This run uses the ASAP7 PDK with modified .lib files. The gates' delay, capacitance and power values were changed, so the results differ from those of the original ASAP7. The other PDK files (.lef, .gds, wire RC) are unchanged.

--- src/rtl/dpa_pkg.sv ---
// Shared definitions for the DPA frame aligner: FSM state encoding, the
// default frame marker and a constant-evaluable clog2 helper.
package dpa_pkg;

  // Frame aligner FSM state encoding
  localparam logic [1:0] HUNT   = 2'd0;
  localparam logic [1:0] CHECK  = 2'd1;
  localparam logic [1:0] LOCKED = 2'd2;

  // Default frame marker for the 4-lane (16-bit) configuration
  localparam logic [15:0] DEFAULT_SYNC_WORD = 16'hA5C3;

  // Ceiling log2, usable in parameter/localparam expressions
  function automatic int clog2(input int value);
    int result;
    result = 0;
    for (int i = 0; i < 31; i++) begin
      if ((1 << i) < value) result = i + 1;
    end
    return result;
  endfunction

endpackage

--- src/rtl/dpa_sync_fifo.sv ---
// Synchronous FIFO with a registered output stage. The head entry is moved
// into the output register one cycle after it becomes available, so a word
// written into an empty FIFO is visible on rd_data two edges after it was
// presented: there is no write-to-read bypass. 'empty' reflects the output
// register, so ~empty is the downstream valid. 'full' counts every stored
// entry including the one being displayed. flush clears contents
// synchronously; rst is synchronous active-high.
module dpa_sync_fifo
  import dpa_pkg::*;
#(
  parameter int WIDTH = 17,
  parameter int DEPTH = 8
) (
  input  logic             clk,
  input  logic             rst,
  input  logic             flush,
  input  logic             wr_en,
  input  logic [WIDTH-1:0] wr_data,
  input  logic             rd_en,
  output logic [WIDTH-1:0] rd_data,
  output logic             full,
  output logic             empty
);

  localparam int AW = clog2(DEPTH);
  localparam int CW = AW + 1;

  logic [WIDTH-1:0] mem [DEPTH];
  logic [AW-1:0]    wr_ptr;
  logic [AW-1:0]    rd_ptr;
  logic [AW-1:0]    rd_ptr_nxt;
  logic [CW-1:0]    count;
  logic [CW-1:0]    count_left;
  logic             out_valid;
  logic             pop;
  logic             wr_accept;

  assign empty      = ~out_valid;
  assign full       = (count == CW'(DEPTH));
  assign pop        = rd_en & out_valid;
  // A full FIFO still accepts a write when the head leaves on the same edge
  assign wr_accept  = wr_en & (~full | pop);
  assign rd_ptr_nxt = rd_ptr + AW'(pop);
  // Entries that existed before this edge and survive the pop
  assign count_left = count - CW'(pop);

  // Storage write port
  // NOTE: the storage array has no reset; only pointers, count and the output register do.
  always_ff @(posedge clk) begin
    if (wr_accept && !flush) mem[wr_ptr] <= wr_data;
  end

  // Pointers, occupancy and registered output stage
  // NOTE: sequential state uses non-blocking assignments so every register samples pre-edge values.
  always_ff @(posedge clk) begin
    if (rst || flush) begin
      wr_ptr    <= '0;
      rd_ptr    <= '0;
      count     <= '0;
      out_valid <= 1'b0;
      rd_data   <= '0;
    end else begin
      wr_ptr    <= wr_ptr + AW'(wr_accept);
      rd_ptr    <= rd_ptr_nxt;
      count     <= count_left + CW'(wr_accept);
      out_valid <= (count_left != '0);
      if (count_left != '0) rd_data <= mem[rd_ptr_nxt];
    end
  end

endmodule

--- src/rtl/dpa_frame_aligner.sv ---
// DPA frame aligner (clkdiv domain). Registers the deserialised word, hunts
// for the periodic SYNC_WORD, qualifies it LOCK_CNT times before declaring
// lock, drops lock after MISS_MAX consecutive missed markers, and streams
// payload words with a start-of-frame flag through dpa_sync_fifo.
// Optional build macro: DPA_FRAME_STATS_EN adds frame_cnt / loss_cnt outputs.
module dpa_frame_aligner
  import dpa_pkg::*;
#(
  parameter int                    NUM_CHAN   = 4,
  parameter logic [NUM_CHAN*4-1:0] SYNC_WORD  = DEFAULT_SYNC_WORD,
  parameter int                    FRAME_LEN  = 4,
  parameter int                    LOCK_CNT   = 2,
  parameter int                    MISS_MAX   = 2,
  parameter int                    FIFO_DEPTH = 8
) (
  input  logic                    clkdiv,
  input  logic                    rst,
  input  logic                    train_done,
  input  logic [NUM_CHAN*4-1:0]   data_in,
  input  logic                    m_ready,
  output logic                    m_valid,
  output logic [NUM_CHAN*4-1:0]   m_data,
  output logic                    m_sof,
  output logic                    locked,
`ifdef DPA_FRAME_STATS_EN
  output logic [31:0]             frame_cnt,
  output logic [15:0]             loss_cnt,
`endif
  output logic                    overflow
);

  localparam int W  = NUM_CHAN * 4;
  localparam int PW = clog2(FRAME_LEN) + 1;
  localparam int GW = clog2(LOCK_CNT) + 1;
  localparam int MW = clog2(MISS_MAX) + 1;

  localparam logic [PW-1:0] MARK_POS  = PW'(FRAME_LEN);
  localparam logic [GW-1:0] LOCK_LAST = GW'(LOCK_CNT - 1);
  localparam logic [MW-1:0] MISS_LAST = MW'(MISS_MAX - 1);

  logic [W-1:0]  d_r;
  logic [1:0]    state;
  logic [1:0]    state_nxt;
  logic [PW-1:0] pos;
  logic [PW-1:0] pos_nxt;
  logic [GW-1:0] good;
  logic [GW-1:0] good_nxt;
  logic [MW-1:0] miss;
  logic [MW-1:0] miss_nxt;

  logic          marker_slot;
  logic          marker_hit;
  logic          push_req;
  logic          push_sof;
  logic          good_marker;
  logic          lock_loss;
  logic          pop;
  logic          fifo_full;
  logic          fifo_empty;
  logic [W:0]    fifo_rd_data;
  logic          overflow_r;

  assign marker_slot = (pos == MARK_POS);
  assign marker_hit  = (d_r == SYNC_WORD);

  // Input capture: every decision below looks at d_r, never at data_in
  always_ff @(posedge clkdiv) begin
    if (rst) d_r <= '0;
    else     d_r <= data_in;
  end

  // FSM state and slot counters
  always_ff @(posedge clkdiv) begin
    if (rst) begin
      state <= HUNT;
      pos   <= '0;
      good  <= '0;
      miss  <= '0;
    end else begin
      state <= state_nxt;
      pos   <= pos_nxt;
      good  <= good_nxt;
      miss  <= miss_nxt;
    end
  end

  // Next state: marker qualification, lock maintenance and training loss
  // NOTE: every variable gets a default first so no path leaves one unassigned (no latch).
  always_comb begin
    state_nxt = state;
    pos_nxt   = pos;
    good_nxt  = good;
    miss_nxt  = miss;
    if (!train_done) begin
      state_nxt = HUNT;
      pos_nxt   = '0;
      good_nxt  = '0;
      miss_nxt  = '0;
    end else begin
      case (state)
        HUNT: begin
          if (marker_hit) begin
            state_nxt = CHECK;
            good_nxt  = GW'(1);
            pos_nxt   = '0;
          end
        end
        CHECK: begin
          if (!marker_slot) begin
            pos_nxt = pos + 1'b1;
          end else if (marker_hit) begin
            pos_nxt = '0;
            if (good >= LOCK_LAST) begin
              state_nxt = LOCKED;
              good_nxt  = '0;
              miss_nxt  = '0;
            end else begin
              good_nxt = good + 1'b1;
            end
          end else begin
            state_nxt = HUNT;
            pos_nxt   = '0;
            good_nxt  = '0;
          end
        end
        LOCKED: begin
          if (!marker_slot) begin
            pos_nxt = pos + 1'b1;
          end else begin
            pos_nxt = '0;
            if (marker_hit) begin
              miss_nxt = '0;
            end else if (miss >= MISS_LAST) begin
              state_nxt = HUNT;
              miss_nxt  = '0;
            end else begin
              miss_nxt = miss + 1'b1;
            end
          end
        end
        default: begin
          state_nxt = HUNT;
          pos_nxt   = '0;
          good_nxt  = '0;
          miss_nxt  = '0;
        end
      endcase
    end
  end

  // Outputs of the FSM: payload push request, frame events and lock flag
  always_comb begin
    push_req    = train_done && (state == LOCKED) && !marker_slot;
    push_sof    = (pos == '0);
    good_marker = train_done && (state == LOCKED) && marker_slot && marker_hit;
    lock_loss   = (state == LOCKED) && (state_nxt == HUNT);
    locked      = (state == LOCKED);
  end

  assign pop = m_valid & m_ready;

  dpa_sync_fifo #(
    .WIDTH (W + 1),
    .DEPTH (FIFO_DEPTH)
  ) u_fifo (
    .clk     (clkdiv),
    .rst     (rst),
    .flush   (!train_done),
    .wr_en   (push_req),
    .wr_data ({push_sof, d_r}),
    .rd_en   (pop),
    .rd_data (fifo_rd_data),
    .full    (fifo_full),
    .empty   (fifo_empty)
  );

  assign m_valid = ~fifo_empty;
  assign m_sof   = fifo_rd_data[W];
  assign m_data  = fifo_rd_data[W-1:0];

  // Sticky overflow: a payload word met a full FIFO with no pop to make room
  always_ff @(posedge clkdiv) begin
    if (rst)                                  overflow_r <= 1'b0;
    else if (push_req && fifo_full && !pop)   overflow_r <= 1'b1;
  end

  assign overflow = overflow_r;

`ifdef DPA_FRAME_STATS_EN
  // Frame statistics: wrap freely, cleared only by rst
  always_ff @(posedge clkdiv) begin
    if (rst) begin
      frame_cnt <= '0;
      loss_cnt  <= '0;
    end else begin
      if (good_marker) frame_cnt <= frame_cnt + 32'd1;
      if (lock_loss)   loss_cnt  <= loss_cnt + 16'd1;
    end
  end
`else
  // Frame events only feed the statistics counters in this build
  logic unused_events;
  assign unused_events = good_marker ^ lock_loss;
`endif

endmodule

--- config.mk ---
export PLATFORM = asap7
export DESIGN_NAME = dpa_frame_aligner
export DESIGN_NICKNAME = d
export VERILOG_FILES = /design/src/rtl/dpa_pkg.sv /design/src/rtl/dpa_sync_fifo.sv /design/src/rtl/dpa_frame_aligner.sv
export SDC_FILE = /design/constraint.sdc
export NUM_CORES = 1
export LEC_CHECK = 0
export BUFFER_PORTS_ARGS = -buffer_cell BUFx4_ASAP7_75t_R
export CAP_MARGIN = 5
export CORE_AREA = 2.5 2.5 13.3 24.1
export CORNER = WC
export CTS_CLUSTER_SIZE = 28
export DETAILED_ROUTE_END_ITERATION = 8
export DIE_AREA = 0 0 15.8 26.6
export HOLD_SLACK_MARGIN = 15.0
export PLACE_DENSITY_LB_ADDON = 0.3
export SYNTH_ARGS = -nofsm -noshare
export SYNTH_HDL_FRONTEND = slang
export SYNTH_SLANG_ARGS = --single-unit
export WC_NLDM_LIB_FILES = /design/modified/asap7sc7p5t_AO_RVT_SS_nldm_211120.lib /design/modified/asap7sc7p5t_INVBUF_RVT_SS_nldm_220122.lib /design/modified/asap7sc7p5t_OA_RVT_SS_nldm_211120.lib /design/modified/asap7sc7p5t_SIMPLE_RVT_SS_nldm_211120.lib /design/modified/asap7sc7p5t_SEQ_RVT_SS_nldm_220123.lib
--- constraint.sdc ---
# times in ps, capacitances in fF
create_clock -name clkdiv -period 520 [get_ports clkdiv]
set_input_delay 26 -clock clkdiv [delete_from_list [all_inputs] [get_ports clkdiv]]
set_output_delay 26 -clock clkdiv [all_outputs]
set_load 5 [all_outputs]
--- asap7_excerpts/config.mk ---
# Some lines of asap7/config.mk
# The design's config.mk overrides what is set with ?=.
export DONT_USE_CELLS          = *x1p*_ASAP7* *xp*_ASAP7*
export DONT_USE_CELLS          += SDF* ICG*
export IO_PLACER_H             ?= M4
export IO_PLACER_V             ?= M5
export MIN_ROUTING_LAYER       ?= M2
export MIN_CLK_ROUTING_LAYER   ?= M4
export MAX_ROUTING_LAYER       ?= M7
--- asap7_excerpts/tech.lef ---
# Some lines of asap7/lef/asap7_tech_1x_201209.lef
LAYER M2
  TYPE ROUTING ;
  DIRECTION HORIZONTAL ;
  WIDTH 0.018 ;
  PITCH 0.045 0.036 ;
END M2
LAYER M3
  TYPE ROUTING ;
  DIRECTION VERTICAL ;
  PITCH 0.036 ;
  WIDTH 0.018 ;
END M3
LAYER M4
  TYPE ROUTING ;
  DIRECTION HORIZONTAL ;
  PITCH 0.048 ;
  WIDTH 0.024 ;
END M4
LAYER M5
  TYPE ROUTING ;
  DIRECTION VERTICAL ;
  PITCH 0.048 ;
  WIDTH 0.024 ;
END M5
LAYER M6
  TYPE ROUTING ;
  DIRECTION HORIZONTAL ;
  PITCH 0.064 ;
  WIDTH 0.032 ;
END M6
LAYER M7
  TYPE ROUTING ;
  DIRECTION VERTICAL ;
  PITCH 0.064 ;
  WIDTH 0.032 ;
  TYPE ROUTING ;
  DIRECTION VERTICAL ;
END M7
# Some lines of asap7/lef/asap7sc7p5t_28_R_1x_220121a.lef
SITE asap7sc7p5t
  CLASS CORE ;
  SIZE 0.054 BY 0.270 ;
END asap7sc7p5t
--- asap7_excerpts/setRC.tcl ---
# Some lines of asap7/setRC.tcl
# Resistance in kohm and capacitance in fF, per um of wire. Final timing uses extracted values instead.
set_layer_rc -layer M2 -resistance 4.62311E-02 -capacitance 1.84542E-01
set_layer_rc -layer M3 -resistance 3.63251E-02 -capacitance 1.53955E-01
set_layer_rc -layer M4 -resistance 2.03083E-02 -capacitance 1.89434E-01
set_layer_rc -layer M5 -resistance 1.93005E-02 -capacitance 1.71593E-01
set_layer_rc -layer M6 -resistance 1.18619E-02 -capacitance 1.76146E-01
set_layer_rc -layer M7 -resistance 1.25311E-02 -capacitance 1.47030E-01
set_wire_rc -signal -resistance 3.23151E-02 -capacitance 1.73323E-01
set_wire_rc -clock -resistance 5.13971E-02 -capacitance 1.44549E-01
--- asap7_excerpts/modified/cells.lib ---
/* Modified .lib (not the original ASAP7 values) */
/* An excerpt, not the whole library; the values are the modified ones that the flow read. It holds,
   for a selection of cell families, the type with the most instances after synthesis (run 1). Some
   cells of the worst setup path after synthesis (run 1) are included. Some of that path's arcs have
   their delay table, with only the index points near the path's slews and loads. Of an arc's
   conditions, only those that set its delay on the path are kept. The other tables are samples, cut
   to their first index points. All files have the units and conditions of the first. Other cells,
   attributes and tables are omitted. */
/* /design/modified/asap7sc7p5t_AO_RVT_SS_nldm_211120.lib (modified) */
library (asap7sc7p5t_AO_RVT_SS_nldm_211120) {
  delay_model : table_lookup;
  capacitive_load_unit (1,ff);
  leakage_power_unit : "1pW";
  time_unit : "1ps";
  voltage_unit : "1V";
  nom_voltage : 0.63;
  lu_table_template (delay_template_7x7_x1) {
    variable_1 : input_net_transition;
    variable_2 : total_output_net_capacitance;
  }
  cell (AOI211x1_ASAP7_75t_R) {
    area : 0.17496;
    pin (Y) {
      direction : output;
      function : "(!A1 * !B * !C) + (!A2 * !B * !C)";
      max_capacitance : 46.08;
      timing () {
        related_pin : "A1";
        timing_sense : negative_unate;
        timing_type : combinational;
        cell_fall (delay_template_7x7_x1) {
          index_1 ("20, 40, 80, 160");
          index_2 ("1.44, 2.88");
          values ( \
            "20.6779, 29.4477", \
            "24.3074, 33.0589", \
            "30.7919, 40.2012", \
            "40.6399, 52.1563" \
          );
        }
      }
    }
    pin (A1) {
      direction : input;
      capacitance : 0.943306;
    }
    pin (A2) {
      direction : input;
      capacitance : 1.04515;
    }
    pin (B) {
      direction : input;
      capacitance : 1.01694;
    }
    pin (C) {
      direction : input;
      capacitance : 1.12147;
    }
  }
  cell (AOI21x1_ASAP7_75t_R) {
    area : 0.11664;
    leakage_power () {
      value : 1700.24;
    }
    pin (Y) {
      direction : output;
      function : "(!A1 * !B) + (!A2 * !B)";
      max_capacitance : 23.04;
    }
    pin (A1) {
      direction : input;
      capacitance : 1.27652;
    }
    pin (A2) {
      direction : input;
      capacitance : 1.09784;
    }
    pin (B) {
      direction : input;
      capacitance : 1.32227;
    }
  }
}
/* /design/modified/asap7sc7p5t_INVBUF_RVT_SS_nldm_220122.lib (modified) */
library (asap7sc7p5t_INVBUF_RVT_SS_nldm_211120) {
  lu_table_template (delay_template_7x7_x1) {
    variable_1 : input_net_transition;
    variable_2 : total_output_net_capacitance;
  }
  cell (BUFx2_ASAP7_75t_R) {
    area : 0.0729;
    leakage_power () {
      value : 1074.96;
    }
    pin (Y) {
      direction : output;
      function : "A";
      max_capacitance : 92.16;
    }
    pin (A) {
      direction : input;
      capacitance : 0.511565;
    }
  }
  cell (BUFx6f_ASAP7_75t_R) {
    area : 0.1458;
    pin (Y) {
      direction : output;
      function : "A";
      max_capacitance : 184.32;
      timing () {
        related_pin : "A";
        timing_sense : positive_unate;
        timing_type : combinational;
        cell_fall (delay_template_7x7_x1) {
          index_1 ("10, 20, 40");
          index_2 ("2.88, 5.76, 11.52");
          values ( \
            "26.3381, 29.7888, 35.5959", \
            "29.9605, 33.4802, 39.3516", \
            "37.1164, 40.66, 46.5007" \
          );
        }
      }
    }
    pin (A) {
      direction : input;
      capacitance : 1.13043;
    }
  }
  cell (INVx1_ASAP7_75t_R) {
    area : 0.04374;
    leakage_power () {
      value : 466.724;
    }
    pin (Y) {
      direction : output;
      function : "!A";
      max_capacitance : 46.08;
    }
    pin (A) {
      direction : input;
      capacitance : 0.555615;
    }
  }
  cell (INVx2_ASAP7_75t_R) {
    area : 0.05832;
    pin (Y) {
      direction : output;
      function : "!A";
      max_capacitance : 92.16;
      timing () {
        related_pin : "A";
        timing_sense : negative_unate;
        timing_type : combinational;
        cell_rise (delay_template_7x7_x1) {
          index_1 ("40, 80");
          index_2 ("5.76, 11.52, 23.04");
          values ( \
            "34.7179, 52.3214, 87.7427", \
            "47.1391, 67.1387, 102.366" \
          );
        }
      }
    }
    pin (A) {
      direction : input;
      capacitance : 1.06499;
    }
  }
}
/* /design/modified/asap7sc7p5t_OA_RVT_SS_nldm_211120.lib (modified) */
library (asap7sc7p5t_OA_RVT_SS_nldm_211120) {
  lu_table_template (delay_template_7x7_x1) {
    variable_1 : input_net_transition;
    variable_2 : total_output_net_capacitance;
  }
  cell (OA21x2_ASAP7_75t_R) {
    area : 0.10206;
    leakage_power () {
      value : 1846.8;
    }
    pin (Y) {
      direction : output;
      function : "(A1 * B) + (A2 * B)";
      max_capacitance : 92.16;
      timing () {
        related_pin : "B";
        timing_sense : positive_unate;
        timing_type : combinational;
        when : "(A1 * !A2)";
        cell_rise (delay_template_7x7_x1) {
          index_1 ("10, 20");
          index_2 ("1.44, 2.88, 5.76");
          values ( \
            "28.4798, 33.5107, 42.3245", \
            "30.6571, 35.6977, 44.5141" \
          );
        }
      }
    }
    pin (A1) {
      direction : input;
      capacitance : 0.451444;
    }
    pin (A2) {
      direction : input;
      capacitance : 0.477773;
    }
    pin (B) {
      direction : input;
      capacitance : 0.467815;
    }
  }
}
/* /design/modified/asap7sc7p5t_SIMPLE_RVT_SS_nldm_211120.lib (modified) */
library (asap7sc7p5t_SIMPLE_RVT_SS_nldm_211120) {
  lu_table_template (delay_template_7x7_x1) {
    variable_1 : input_net_transition;
    variable_2 : total_output_net_capacitance;
  }
  power_lut_template (power_template_7x7_x1) {
    variable_1 : input_transition_time;
    variable_2 : total_output_net_capacitance;
  }
  cell (AND2x2_ASAP7_75t_R) {
    area : 0.08748;
    leakage_power () {
      value : 1174.4;
    }
    pin (Y) {
      direction : output;
      function : "(A * B)";
      max_capacitance : 92.16;
      timing () {
        related_pin : "A";
        timing_sense : positive_unate;
        timing_type : combinational;
        cell_rise (delay_template_7x7_x1) {
          index_1 ("5, 10, 20");
          index_2 ("1.44, 2.88");
          values ( \
            "24.0819, 28.9105", \
            "25.2954, 30.1217", \
            "27.5248, 32.336" \
          );
        }
      }
      internal_power () {
        related_pin : "B";
        rise_power (power_template_7x7_x1) {
          index_1 ("5, 10, 20");
          index_2 ("1.44, 2.88, 5.76");
          values ( \
            "0.170783, 0.178225, 0.184833", \
            "0.168694, 0.175643, 0.182432", \
            "0.164327, 0.170762, 0.177173" \
          );
        }
      }
    }
    pin (A) {
      direction : input;
      capacitance : 0.56832;
    }
    pin (B) {
      direction : input;
      capacitance : 0.622793;
    }
  }
  cell (NAND2x1_ASAP7_75t_R) {
    area : 0.08748;
    leakage_power () {
      value : 652.736;
    }
    pin (Y) {
      direction : output;
      function : "(!A) + (!B)";
      max_capacitance : 46.08;
      timing () {
        related_pin : "B";
        timing_sense : negative_unate;
        timing_type : combinational;
        cell_rise (delay_template_7x7_x1) {
          index_1 ("10, 20, 40");
          index_2 ("0.72, 1.44, 2.88");
          values ( \
            "11.1689, 15.1306, 22.6903", \
            "14.0384, 17.8558, 25.4935", \
            "18.4844, 23.5102, 31.378" \
          );
        }
      }
      internal_power () {
        related_pin : "B";
        rise_power (power_template_7x7_x1) {
          index_1 ("5, 10");
          index_2 ("0.72, 1.44");
          values ( \
            "0.191994, 0.197999", \
            "0.184109, 0.191628" \
          );
        }
      }
    }
    pin (A) {
      direction : input;
      capacitance : 0.841658;
    }
    pin (B) {
      direction : input;
      capacitance : 0.841244;
    }
  }
  cell (NOR2x1_ASAP7_75t_R) {
    area : 0.08748;
    leakage_power () {
      value : 892.67;
    }
    pin (Y) {
      direction : output;
      function : "(!A * !B)";
      max_capacitance : 46.08;
      timing () {
        related_pin : "A";
        timing_sense : negative_unate;
        timing_type : combinational;
        cell_rise (delay_template_7x7_x1) {
          index_1 ("5, 10");
          index_2 ("0.72, 1.44");
          values ( \
            "14.7814, 19.7105", \
            "16.5114, 21.4771" \
          );
        }
      }
    }
    pin (A) {
      direction : input;
      capacitance : 1.16585;
    }
    pin (B) {
      direction : input;
      capacitance : 1.18501;
    }
  }
  cell (OR3x1_ASAP7_75t_R) {
    area : 0.08748;
    leakage_power () {
      value : 672.974;
    }
    pin (Y) {
      direction : output;
      function : "(A) + (B) + (C)";
      max_capacitance : 46.08;
    }
    pin (A) {
      direction : input;
      capacitance : 0.604097;
    }
    pin (B) {
      direction : input;
      capacitance : 0.561993;
    }
    pin (C) {
      direction : input;
      capacitance : 0.562566;
    }
  }
  cell (OR3x2_ASAP7_75t_R) {
    area : 0.10206;
    pin (Y) {
      direction : output;
      function : "(A) + (B) + (C)";
      max_capacitance : 92.16;
      timing () {
        related_pin : "C";
        timing_sense : positive_unate;
        timing_type : combinational;
        cell_fall (delay_template_7x7_x1) {
          index_1 ("20, 40, 80");
          index_2 ("2.88, 5.76");
          values ( \
            "51.6863, 59.9287", \
            "54.6448, 62.866", \
            "60.0873, 68.3523" \
          );
        }
      }
    }
    pin (A) {
      direction : input;
      capacitance : 0.604714;
    }
    pin (B) {
      direction : input;
      capacitance : 0.559636;
    }
    pin (C) {
      direction : input;
      capacitance : 0.592126;
    }
  }
  cell (XNOR2x2_ASAP7_75t_R) {
    area : 0.16038;
    leakage_power () {
      value : 2197.57;
    }
    pin (Y) {
      direction : output;
      function : "(A * B) + (!A * !B)";
      max_capacitance : 92.16;
      timing () {
        related_pin : "A";
        timing_sense : positive_unate;
        timing_type : combinational;
        when : "B";
        cell_rise (delay_template_7x7_x1) {
          index_1 ("5, 10");
          index_2 ("1.44, 2.88");
          values ( \
            "29.0033, 34.3559", \
            "30.207, 35.5614" \
          );
        }
      }
    }
    pin (A) {
      direction : input;
      capacitance : 1.18187;
    }
    pin (B) {
      direction : input;
      capacitance : 1.12502;
    }
  }
}
/* /design/modified/asap7sc7p5t_SEQ_RVT_SS_nldm_220123.lib (modified) */
library (asap7sc7p5t_SEQ_RVT_SS_nldm_220123) {
  lu_table_template (delay_template_7x7) {
    variable_1 : input_net_transition;
    variable_2 : total_output_net_capacitance;
  }
  power_lut_template (passive_power_template_7x1) {
    variable_1 : input_transition_time;
  }
  cell (DFFHQNx1_ASAP7_75t_R) {
    area : 0.2916;
    leakage_power () {
      value : 2959.35;
    }
    pin (QN) {
      direction : output;
      function : "IQN";
      max_capacitance : 46.08;
      timing () {
        related_pin : "CLK";
        timing_sense : non_unate;
        timing_type : rising_edge;
        cell_fall (delay_template_7x7) {
          index_1 ("5, 10, 20");
          index_2 ("2.88, 5.76");
          values ( \
            "80.3932, 97.3384", \
            "82.0145, 98.9644", \
            "85.2268, 102.184" \
          );
        }
      }
    }
    pin (CLK) {
      direction : input;
      capacitance : 0.424306;
      internal_power () {
        when : "(!D * !QN)";
        fall_power (passive_power_template_7x1) {
          index_1 ("5, 10, 20");
          values ( \
            "0.297859, 0.296471, 0.293767" \
          );
        }
      }
    }
    pin (D) {
      direction : input;
      capacitance : 0.49849;
    }
    ff (IQN,IQNN) {
      clocked_on : "CLK";
      next_state : "!D";
    }
  }
}
Results with the modified .lib:
The excerpt's cells in the synthesized netlist (run 1)

Cells by type:

| library cell                  | number | total area (sq um) |
|---|---|---|
| DFFHQNx1                      | 188    | 54.821 |
| NAND2x1                       | 115    | 10.060 |
| AND2x2                        | 102    | 8.923 |
| OA21x2                        | 79     | 8.063 |
| INVx1                         | 75     | 3.280 |
| AOI21x1                       | 68     | 7.932 |
| OR3x1                         | 65     | 5.686 |
| BUFx2                         | 48     | 3.499 |
| AOI211x1                      | 29     | 5.074 |
| NOR2x1                        | 16     | 1.400 |
| BUFx6f                        | 9      | 1.312 |
| XNOR2x2                       | 7      | 1.123 |
| OR3x2                         | 2      | 0.204 |
| INVx2                         | 1      | 0.058 |
| types not in the excerpt (23) | 227    | 24.553 |
| total                         | 1031   | 135.988 |

Cell delays on the worst setup path before layout (run 1)

Ideal clock, no wire load.

Kind: flip-flop to flip-flop
Clock arrival at the launching flip-flop: 0.0 ps

Arc by arc:

| library cell | pins      | edges        | input slew (ps) | load capacitance (fF) | arc delay (ps) |
|---|---|---|---|---|---|
| DFFHQNx1     | CLK to QN | rise to fall | 0.0             | 3.93                  | 85.0 |
| INVx2        | A to Y    | fall to rise | 57.6            | 9.81                  | 53.3 |
| AOI211x1     | A1 to Y   | rise to fall | 75.6            | 2.68                  | 38.1 |
| OR3x2        | C to Y    | fall to fall | 49.5            | 4.85                  | 61.6 |
| OR4x1        | D to Y    | fall to fall | 33.0            | 1.13                  | 52.9 |
| BUFx6f       | A to Y    | fall to fall | 21.8            | 5.93                  | 34.3 |
| BUFx6f       | A to Y    | fall to fall | 18.1            | 5.69                  | 32.7 |
| NAND2x1      | B to Y    | fall to rise | 17.6            | 0.47                  | 12.0 |
| OA21x2       | B to Y    | rise to rise | 18.8            | 0.50                  | 27.1 |

Data arrival time: 396.9 ps
Data required time: 495.1 ps
Path slack: 98.2 ps

Results with the modified .lib:
==> results by group, run 1 <==
Clock tree
  • Total clock sinks: 188
  • H-tree depth: 4
  • TritonCTS clock tree: done
  • Post-CTS setup repair buffer count: 0
  • Root Driver: BUFx8
  • CTS Buf Count: 17
  • Reg clk slew, reported paths: 22 ps
  • Clock Latency Late Sink: 124 ps
  • Clk buf depth: 2

Floorplanning
  • Die X: 15.8 um
  • Io pins: 40
  • Die footprint: 420 um^2
  • Rows: 79
  • Initial Util: 59.3%
  • Core Box Area: 229 um^2
  • Die Ht: 26.6 um

STA
  • Max-slew violations: 0
  • Clock skew: 12.3 ps
  • Min Tclk post-route: 477 ps
  • Setup TNS: 0 ps
  • Rel. slew slack: 25.7%
  • Period Utilization, post-route: 91.7%
  • Final hold vios: 0
  • WHS: 25.6 ps
  • Worst Max-Slew Pin Slew: 238 ps
  • Setup Viol. Count Final: 0
  • FMAX: 2100 MHz
  • RSZ-0062 raised after global routing: false

Setup path
  • CP Capture Type: flip-flop
  • Crit path kind: reg2reg
  • Arrival @ worst endpoint: 574 ps
  • Worst EP required: 617 ps
  • Critical path peak fanout: 16
  • Critical path launch point type: flip-flop
  • FF-to-FF setup slack: 43 ps

Yosys
  • Part of the Yosys area used for sequential elements: 40.3%
  • Cells after Synth: 1,031
  • Yosys cell types: 37
  • Synthesized cell area: 136 um^2
  • Number of synthesized register bits: 188
  • Synthesis Warnings: 1
  • Synth Area per Inst: 0.132 um^2
  • Mapped Nets: 1,051

Detailed routing
  • WL final: 3.27 mm
  • First DRT Iteration DRCs: 223
  • Drt pass-1 iters: 6
  • Antenna Nets Post-Route: 0
  • Vias post-DR: 9,609
  • Drt drc: 0
  • Drt wl/cell: 2.56 um
  • Vias/cell: 7.52

Cells and area
  • Synth-to-Final Area Change: 11.5%
  • # fillers: 1,167
  • Share of cells above drive strength 1: 37.0%
  • Final core area utilization: 66.2%
  • Diode count: 0
  • Nets@finish: 1,127

Global route
  • Global Route Usage Sum: 9.39%
  • Vias in the first global route: 9,112
  • First-pass GRT wire length: 4.94 mm
  • Global route overflow: 0
  • Pin count of the biggest net entering global routing: 35

Run
  • Max cap viols: 0

Placement
  • GPL Wtd Cong: 0.616
  • PortBufs: 39
  • Dpl hpwl: 2.36 mm

Power
  • Lkg Pwr: 1620 nW
  • Power Density: 3690 mW/mm^2
  • Max VDD drop: 0.00280 V

Outcome
  • Status: finished, final reports clean

Hold path
  • Worst hold path type: in2reg
-- through the flow --
stage                     instances  cell area (um^2)  worst slack (ps)  total power, mW
after detailed placement       1191               141              52.2            0.248
after CTS                      1277               152              49.5            0.559
after global placement         1191               141              57.0            0.248
final                          1277               152              43.2            0.560
after floorplan                1031               136              98.2            0.241
after global routing           1277               152              31.8            0.570
-- critical path, cell delays in order, from the launching register on --
cell and delay [ps]:
DFFHQNx1 95, NAND3x1 39, AOI211x1 27, OR3x2 65, OR4x1 107, BUFx2 95
AOI21x1 18
-- logic make-up after synthesis --
family	Yosys count	share of synthesized area [%]
AOI/OAI and AO/OA	277	24.0
xor gates and xnor gates	10	1.18
buffers and inverters	163	8.28
and+or+nand+nor	393	26.2
DFF	188	40.3
-- per-layer routing --
layer / GRT usage (%) / wire (um)
M5: 3.49 / 159
M2: 16.2 / 955
M3: 22.8 / 1900
M6: 0 / 0
M7: 0 / 0
M4: 2.28 / 256
-- cells in the final DEF, fill, tap and decap left out, types with 2 or more instances in the layout --
cell      count
AND3x1       36
OR3x2         2
OR2x2         9
AO21x1       33
BUFx3         8
BUFx2        92
NAND2x1     115
DFFHQNx1    188
XNOR2x2       7
BUFx16f      16
BUFx6f        2
AOI211x1     29
BUFx5         2
BUFx8         3
AND2x2      102
OA21x2       79
AND4x1       17
AND3x4        2
NOR2x1       16
OR4x1        13
INVx4         4
XOR2x2        3
OAI22x1      15
AOI21x1      68
INVx5         4
INVx1        74
OR3x1        65
AND5x1       10
OA211x2      27
OAI21x1       5
INVx2         2
OR5x1         4
INVx3         4
BUFx4        39
AO32x1       15
OA22x2        4
-- synth_stat cells --
cell type  count  area [um^2]
AND2x2       102         8.92
AND3x1        36         3.15
AND3x4         2        0.408
AND4x1        17         1.74
AND5x1        10         1.17
AO211x2        1        0.233
AO21x1        33         2.89
AO31x2         1        0.233
AO32x1        15         1.75
AOI211x1      29         5.07
AOI21x1       68         7.93
BUFx12f        2        0.525
BUFx2         48         3.50
BUFx3         22         1.92
BUFx4f         4        0.467
BUFx5          1        0.117
BUFx6f         9         1.31
DFFHQNx1     188         54.8
INVx1         75         3.28
INVx2          1       0.0583
INVx3          1       0.0729
NAND2x1      115         10.1
NAND3x1        1        0.160
NOR2x1        16         1.40
NOR3x1         1        0.160
OA211x2       27         3.15
OA21x2        79         8.06
OA22x2         4        0.583
OAI21x1        5        0.583
OAI22x1       15         2.19
OR2x2          9        0.787
OR3x1         65         5.69
OR3x2          2        0.204
OR4x1         13         1.33
OR5x1          4        0.467
XNOR2x2        7         1.12
XOR2x2         3        0.481
-- registers in the layout, summed over array words and instances, names as in the netlist --
name,cells
state,2
u_fifo.wr_ptr,3
u_fifo.rd_ptr,3
u_fifo.rd_data,17
miss,1
u_fifo.mem,136
pos,3
d_r,16
u_fifo.out_valid,1
overflow,1
good,1
u_fifo.count,4
-- worst paths after layout --
check	from	end	depth (start not counted)
worst max-delay path	u_fifo.count[1]	u_fifo.mem[7][11]	6
worst max register to register	u_fifo.count[1]	u_fifo.mem[7][11]	6
worst min-delay path	data_in[11]	d_r[11]	5
worst min register to register	u_fifo.mem[3][2]	u_fifo.mem[3][2]	1
-- cell type report --
cell class	count	area (um^2)	share of cell area, %
clock buffer	19	5.66	3.73
tap	158	4.61	3.04
sequential	188	54.8	36.2
timing repair buffer	143	11.9	7.86
clock inverter	12	1.30	0.856
multi-input combinational	680	69.9	46.1
inverter	77	3.43	2.26
-- power by group --
part / internal (mW) / switching [mW] / total [mW]
Sequential: 0.223 / 0.00269 / 0.226
Clock: 0.175 / 0.139 / 0.314
Combinational: 0.00909 / 0.00915 / 0.0192
Total: 0.407 / 0.151 / 0.560
-- timing repair --
item	4_1_cts	5_1_grt
hold buffers	55	0
gates resized for setup	0	0
endpoints found under the setup margin	0	0
hold endpoints to repair	37	0
No activity file was read; power rests on OpenSTA's default activity.
==> inputs of run 2 (changes only) <==
--- a/config.mk
+++ b/config.mk
@@ -7,11 +7,13 @@
 export LEC_CHECK = 0
 export BUFFER_PORTS_ARGS = -buffer_cell BUFx4_ASAP7_75t_R
 export CAP_MARGIN = 5
-export CORE_AREA = 2.5 2.5 13.3 24.1
+export CELL_PAD_IN_SITES_DETAIL_PLACEMENT = 1
+export CELL_PAD_IN_SITES_GLOBAL_PLACEMENT = 1
+export CORE_AREA = 2.5 2.5 14.3 26.2
 export CORNER = WC
 export CTS_CLUSTER_SIZE = 28
 export DETAILED_ROUTE_END_ITERATION = 8
-export DIE_AREA = 0 0 15.8 26.6
+export DIE_AREA = 0 0 16.8 28.7
 export HOLD_SLACK_MARGIN = 15.0
 export PLACE_DENSITY_LB_ADDON = 0.3
 export SYNTH_ARGS = -nofsm -noshare
==> constraint.sdc (replaced) <==
# times in ps, capacitances in fF
create_clock -name clkdiv -period 520 [get_ports clkdiv]
set_input_delay 26 -clock clkdiv [delete_from_list [all_inputs] [get_ports clkdiv]]
set_output_delay 26 -clock clkdiv [all_outputs]
set_load 10 [all_outputs]
Results with the modified .lib:
==> results by group, run 2 (synthesis results as in run 1) <==
Setup path
  • Critical path launch point type: flip-flop
  • Critical R2R Launch: u_fifo.count[1]
  • Worst EP required: 618 ps
  • Max incr delay on CP: 122 ps
  • Crit path kind: reg2reg
  • Worst Reg-to-Reg Cells: 6
  • Cell breakdown of the critical path: NAND3x1 -> AOI211x1 -> OR3x2 -> OR4x1 -> BUFx2 -> AOI21x1
  • CP Capture Type: flip-flop
  • Critical path peak fanout: 18
  • CP bufs+invs: 1
  • Cell family with most CP delay: simple AND/OR/NAND/NOR gates
  • Arrival @ worst endpoint: 576 ps
  • Worst Setup SP: u_fifo.count[1]
  • Critical path depth in cells: 6
  • Slowest cell on the critical path: OR4x1

Global route
  • First-pass GRT wire length: 5.15 mm
  • GR Layer Usage M3: 20.2%
  • M4 Use GR: 1.94%
  • Global Route Usage Sum: 8.60%
  • M2 Resource Use GR: 16.6%
  • Global route overflow: 0
  • Pin count of the biggest net entering global routing: 36
  • Vias in the first global route: 9,333
  • Most crowded layer after global routing: M3

STA
  • Period Utilization, post-route: 91.9%
  • Clock skew: 10.3 ps
  • Final worst setup slack: 42.3 ps
  • WHS: 22.9 ps
  • RSZ-0062 raised after global routing: false
  • Setup Viol. Count Final: 0
  • Min Tclk post-route: 478 ps
  • Rel. slew slack: 19.5%
  • Final hold vios: 0
  • Setup TNS: 0 ps
  • Max-slew violations: 0
  • Worst Max-Slew Pin Slew: 258 ps
  • FMAX: 2090 MHz

Clock tree
  • Reg clk slew, reported paths: 20 ps
  • Root Driver: BUFx8
  • Clock Latency Late Sink: 121 ps
  • Total clock sinks: 188
  • Clk buf depth: 2
  • H-tree depth: 4
  • CTS Buf Count: 17
  • TritonCTS clock tree: done
  • Post-CTS setup repair buffer count: 0

Power
  • Part of the power in registers: 38.8%
  • Power Density: 3830 mW/mm^2
  • Lkg Pwr: 1620 nW
  • Gate power share: 3.3%
  • Max VDD drop: 0.00218 V
  • P_sw: 0.140 mW
  • Overall Power: 0.583 mW
  • Clock power share: 57.9%
  • Cell-internal power: 0.441 mW
  • Switching Share: 24.0%

Run
  • Max cap viols: 0

Floorplanning
  • Rows: 87
  • Die X: 16.8 um
  • Io pins: 40
  • Die Ht: 28.7 um
  • Core Box Area: 275 um^2
  • Initial Util: 49.4%
  • Die footprint: 482 um^2

Placement
  • GPL Wtd Cong: 0.566
  • Dpl cells: 1,203
  • Placed cell area: 141 um^2
  • Post-place setup slack: 51.2 ps
  • Dpl hpwl: 2.39 mm
  • PortBufs: 39

Hold path
  • Worst hold path type: in2reg
  • Hold Path Depth: 5
  • HP Start: rst

Cells and area
  • Largest register FFs: 136
  • Most frequent cells in the layout: DFFHQNx1 (188), NAND2x1 (115), AND2x2 (102)
  • Final core area utilization: 55.3%
  • Share of cells above drive strength 1: 36.7%
  • Fin area: 152 um^2
  • Synth-to-Final Area Change: 11.9%
  • Largest regs: u_fifo.mem (136), u_fifo.rd_data (17), d_r (16)
  • # fillers: 1,906
  • Most flop-heavy register: u_fifo.mem
  • Diode count: 0
  • Most common cell after layout, fill and taps aside: DFFHQNx1
  • Nets@finish: 1,121
  • Post-Layout Cell Count: 1,288

Detailed routing
  • WL final: 3.43 mm
  • Vias/cell: 7.55
  • Vias post-DR: 9,722
  • Drt pass-1 iters: 4
  • Drt wl/cell: 2.66 um
  • Drt drc: 0
  • First DRT Iteration DRCs: 184
  • Antenna Nets Post-Route: 0

Outcome
  • Status: finished, final reports clean
==> run 2: changes by cell type in the layout (fill, tap and decap cells not counted) <==
cell	change
BUFx6f	+1
INVx3	-1
BUFx10	+6
BUFx8	+1
BUFx3	-3
BUFx5	-1
CKINVDCx5p33	-1
INVx4	-4
BUFx2	+1
INVx5	-4
==> run 2: final timing paths <==
path	to	slack (ps)
worst max register to register	u_fifo.mem[6][2]	42
worst min-delay path	d_r[2]	23
worst max-delay path	u_fifo.mem[6][2]	42
worst min register to register	u_fifo.mem[3][12]	66
==> run 2: final cells by class <==
class	instances	area [um^2]	area share [%]
multi-input combinational	680	69.9	45.9
tap	174	5.07	3.33
sequential	188	54.8	36.0
timing repair buffer	137	11.5	7.53
inverter	77	3.43	2.25
clock inverter	2	0.146	0.0958
clock buffer	30	7.35	4.83
==> run 2: worst register-to-register path, stage by stage, from the launching register on <==
cell,delay (ps)
DFFHQNx1,95
NAND3x1,41
AOI211x1,27
OR3x2,65
OR4x1,123
BUFx2,88
AOI21x1,16
==> run 2: power groups by stage <==
stage          sequential, mW  clock, mW  combinational (mW)
2_1_floorplan           0.232          0             0.00987
3_3_place_gp            0.233          0              0.0145
3_5_place_dp            0.233          0              0.0146
4_1_cts                 0.226      0.339              0.0193
5_1_grt                 0.226      0.349              0.0202
6_report                0.226      0.337              0.0195
==> run 2: repair_timing <==
item	4_1_cts	5_1_grt
hold endpoints to repair	38	0
setup endpoints to repair	0	0
resized for setup	0	0
hold buffers	53	0
==> run 2: metal layers <==
metal | wire (um) | part of all wire (%)
M7 | 1 | 0.029
M6 | 0 | 0
M5 | 91 | 2.7
M4 | 239 | 7.0
M3 | 1910 | 56
M2 | 1180 | 34
==> inputs of run 3 (changes only) <==
--- a/config.mk
+++ b/config.mk
@@ -9,14 +9,16 @@
 export CAP_MARGIN = 5
 export CELL_PAD_IN_SITES_DETAIL_PLACEMENT = 1
 export CELL_PAD_IN_SITES_GLOBAL_PLACEMENT = 1
-export CORE_AREA = 2.5 2.5 14.3 26.2
+export CORE_AREA = 2.5 2.5 14 25.6
 export CORNER = WC
 export CTS_CLUSTER_SIZE = 28
 export DETAILED_ROUTE_END_ITERATION = 8
-export DIE_AREA = 0 0 16.8 28.7
+export DIE_AREA = 0 0 16.5 28.1
 export HOLD_SLACK_MARGIN = 15.0
 export PLACE_DENSITY_LB_ADDON = 0.3
 export SYNTH_ARGS = -nofsm -noshare
 export SYNTH_HDL_FRONTEND = slang
+export SYNTH_HIERARCHICAL = 1
+export SYNTH_MINIMUM_KEEP_SIZE = 0
 export SYNTH_SLANG_ARGS = --single-unit
 export WC_NLDM_LIB_FILES = /design/modified/asap7sc7p5t_AO_RVT_SS_nldm_211120.lib /design/modified/asap7sc7p5t_INVBUF_RVT_SS_nldm_220122.lib /design/modified/asap7sc7p5t_OA_RVT_SS_nldm_211120.lib /design/modified/asap7sc7p5t_SIMPLE_RVT_SS_nldm_211120.lib /design/modified/asap7sc7p5t_SEQ_RVT_SS_nldm_220123.lib
Results with the modified .lib:
==> results by group, run 3 <==
Yosys
  • Yosys cell types: 35
  • Synth Area per Inst: 0.136 um^2
  • Cell with the most instances after synthesis: DFFHQNx1
  • Part of the Yosys area used for sequential elements: 42.3%
  • Top cells by area, synth: DFFHQNx1 (42%), OA21x2 (11%), NAND2x1 (11%), AOI211x1 (6.6%), AND3x1 (4.2%)
  • Ys async rst share: 0%
  • Mapped Nets: 972
  • Number of synthesized register bits: 188
  • Ys flop type: DFFHQNx1
  • Synth cell count leaders: DFFHQNx1 (188), NAND2x1 (159), OA21x2 (144)
  • Synthesized cell area: 130 um^2
  • Cells after Synth: 952
  • Area leader, netlist: DFFHQNx1
  • Post-synth top area share: 42.3%
  • Synthesis Warnings: 33

Clock tree
  • Clock Latency Late Sink: 122 ps
  • Total clock sinks: 188
  • H-tree depth: 4
  • Reg clk slew, reported paths: 21 ps
  • Root Driver: BUFx8
  • TritonCTS clock tree: done
  • Clk buf depth: 2
  • CTS Buf Count: 17
  • Post_cts resized: 0

Placement
  • PortBufs: 39
  • Post-place setup slack: 47.4 ps
  • Dpl hpwl: 1.92 mm
  • Dpl cells: 1,120
  • GPL Wtd Cong: 0.537
  • Placed cell area: 135 um^2

Detailed routing
  • Drt drc: 0
  • Drt wl/cell: 2.46 um
  • Drt pass-1 iters: 4
  • Antenna Nets Post-Route: 0
  • Vias/cell: 7.15
  • WL final: 2.97 mm
  • Vias post-DR: 8,636
  • First DRT Iteration DRCs: 159

STA
  • Rel. slew slack: 36.1%
  • Clock skew: 10.3 ps
  • Setup Viol. Count Final: 0
  • Min Tclk post-route: 488 ps
  • WHS: 22.1 ps
  • Worst Max-Slew Pin Slew: 204 ps
  • Max-slew violations: 0
  • Final hold vios: 0
  • Setup TNS: 0 ps
  • Period Utilization, post-route: 93.9%
  • FMAX: 2050 MHz
  • Final worst setup slack: 31.7 ps
  • RSZ-0062 raised after global routing: false

Setup path
  • Critical path launch point type: flip-flop
  • Arrival @ worst endpoint: 599 ps
  • Crit path kind: reg2reg
  • Worst EP required: 630 ps
  • Critical path peak fanout: 36
  • CP Capture Type: flip-flop

Floorplanning
  • Die Ht: 28.1 um
  • Die footprint: 464 um^2
  • Core Box Area: 260 um^2
  • Rows: 84
  • Die X: 16.5 um
  • Io pins: 40
  • Initial Util: 50.0%

Cells and area
  • Largest register FFs: 136
  • Final core area utilization: 56.5%
  • Share of cells above drive strength 1: 38.4%
  • Largest regs: u_fifo/mem (136), u_fifo/rd_data (17), d_r (16)
  • Nets@finish: 1,047
  • Post-Layout Cell Count: 1,208
  • Most frequent cells in the layout: DFFHQNx1 (188), NAND2x1 (159), OA21x2 (144)
  • Diode count: 0
  • Most flop-heavy register: u_fifo/mem
  • Fin area: 147 um^2
  • Most common cell after layout, fill and taps aside: DFFHQNx1
  • Synth-to-Final Area Change: 13.1%
  • # fillers: 1,775
  • Storage element area: 54.8 um^2
  • Multi-input logic area: 64.6 um^2

Global route
  • Pin count of the biggest net entering global routing: 37
  • First-pass GRT wire length: 4.64 mm
  • Global Route Usage Sum: 7.94%
  • Vias in the first global route: 8,609
  • Global route overflow: 0

Power
  • Overall Power: 0.562 mW
  • Lkg Pwr: 1560 nW
  • Power Density: 3830 mW/mm^2
  • Max VDD drop: 0.00211 V

Outcome
  • Status: finished, final reports clean

Run
  • Max cap viols: 0

Hold path
  • Worst hold path type: in2reg
## run 3: cell type report
class                   instances  area share [%]
clock buffers                  19            3.85
clock inverters                13            1.31
inverters                      74            2.24
multi-input cells             617            44.0
flip-flops and latches        188            37.3
well taps                     168            3.34
repair buffers                129            7.93
## run 3: report_power, final
part | switching, mW | internal (mW) | total, mW
clock network | 0.143 | 0.178 | 0.320
logic | 0.00824 | 0.00826 | 0.0174
registers | 0.00101 | 0.223 | 0.225
## run 3: final timing paths
path                              to  slack, ps                from  cells past startpoint
hold reg to reg   u_fifo/rd_data[15]         78  u_fifo/rd_data[15]                      2
setup / recovery   u_fifo/rd_data[5]         32    u_fifo/out_valid                      9
hold / removal              overflow         22             m_ready                      5
setup reg to reg   u_fifo/rd_data[5]         32    u_fifo/out_valid                      9
## run 3: per-layer routing
layer  GRT usage, %  up-vias  wire length [um]
M7                0        -                 2
M1                -     3404                 -
M6                0        2                 0
M5             1.43        2                39
M2             15.5     4870              1050
M4             2.61       39               196
M3             18.3      319              1680
## run 3: cell families after synthesis
logic type | count (synthesis) | share of synthesized area, %
xor+xnor | 10 | 1.25
buf+inv | 147 | 8.00
compound gates | 267 | 24.9
simple gates | 340 | 23.6
flops | 188 | 42.3
## run 3: what timing repair did
action / 4_1_cts / 5_1_grt
setup buffers: 0 / 0
endpoints found under the hold margin: 34 / 0
hold buffers: 56 / 0
## run 3: critical path, cell delays in order, from the launching register on
cell	delay, ps
DFFHQNx1	81
INVx1	23
AND2x2	35
INVx1	16
OR3x1	49
BUFx3	101
AND3x1	58
AOI211x1	12
OR4x1	47
AO32x1	30
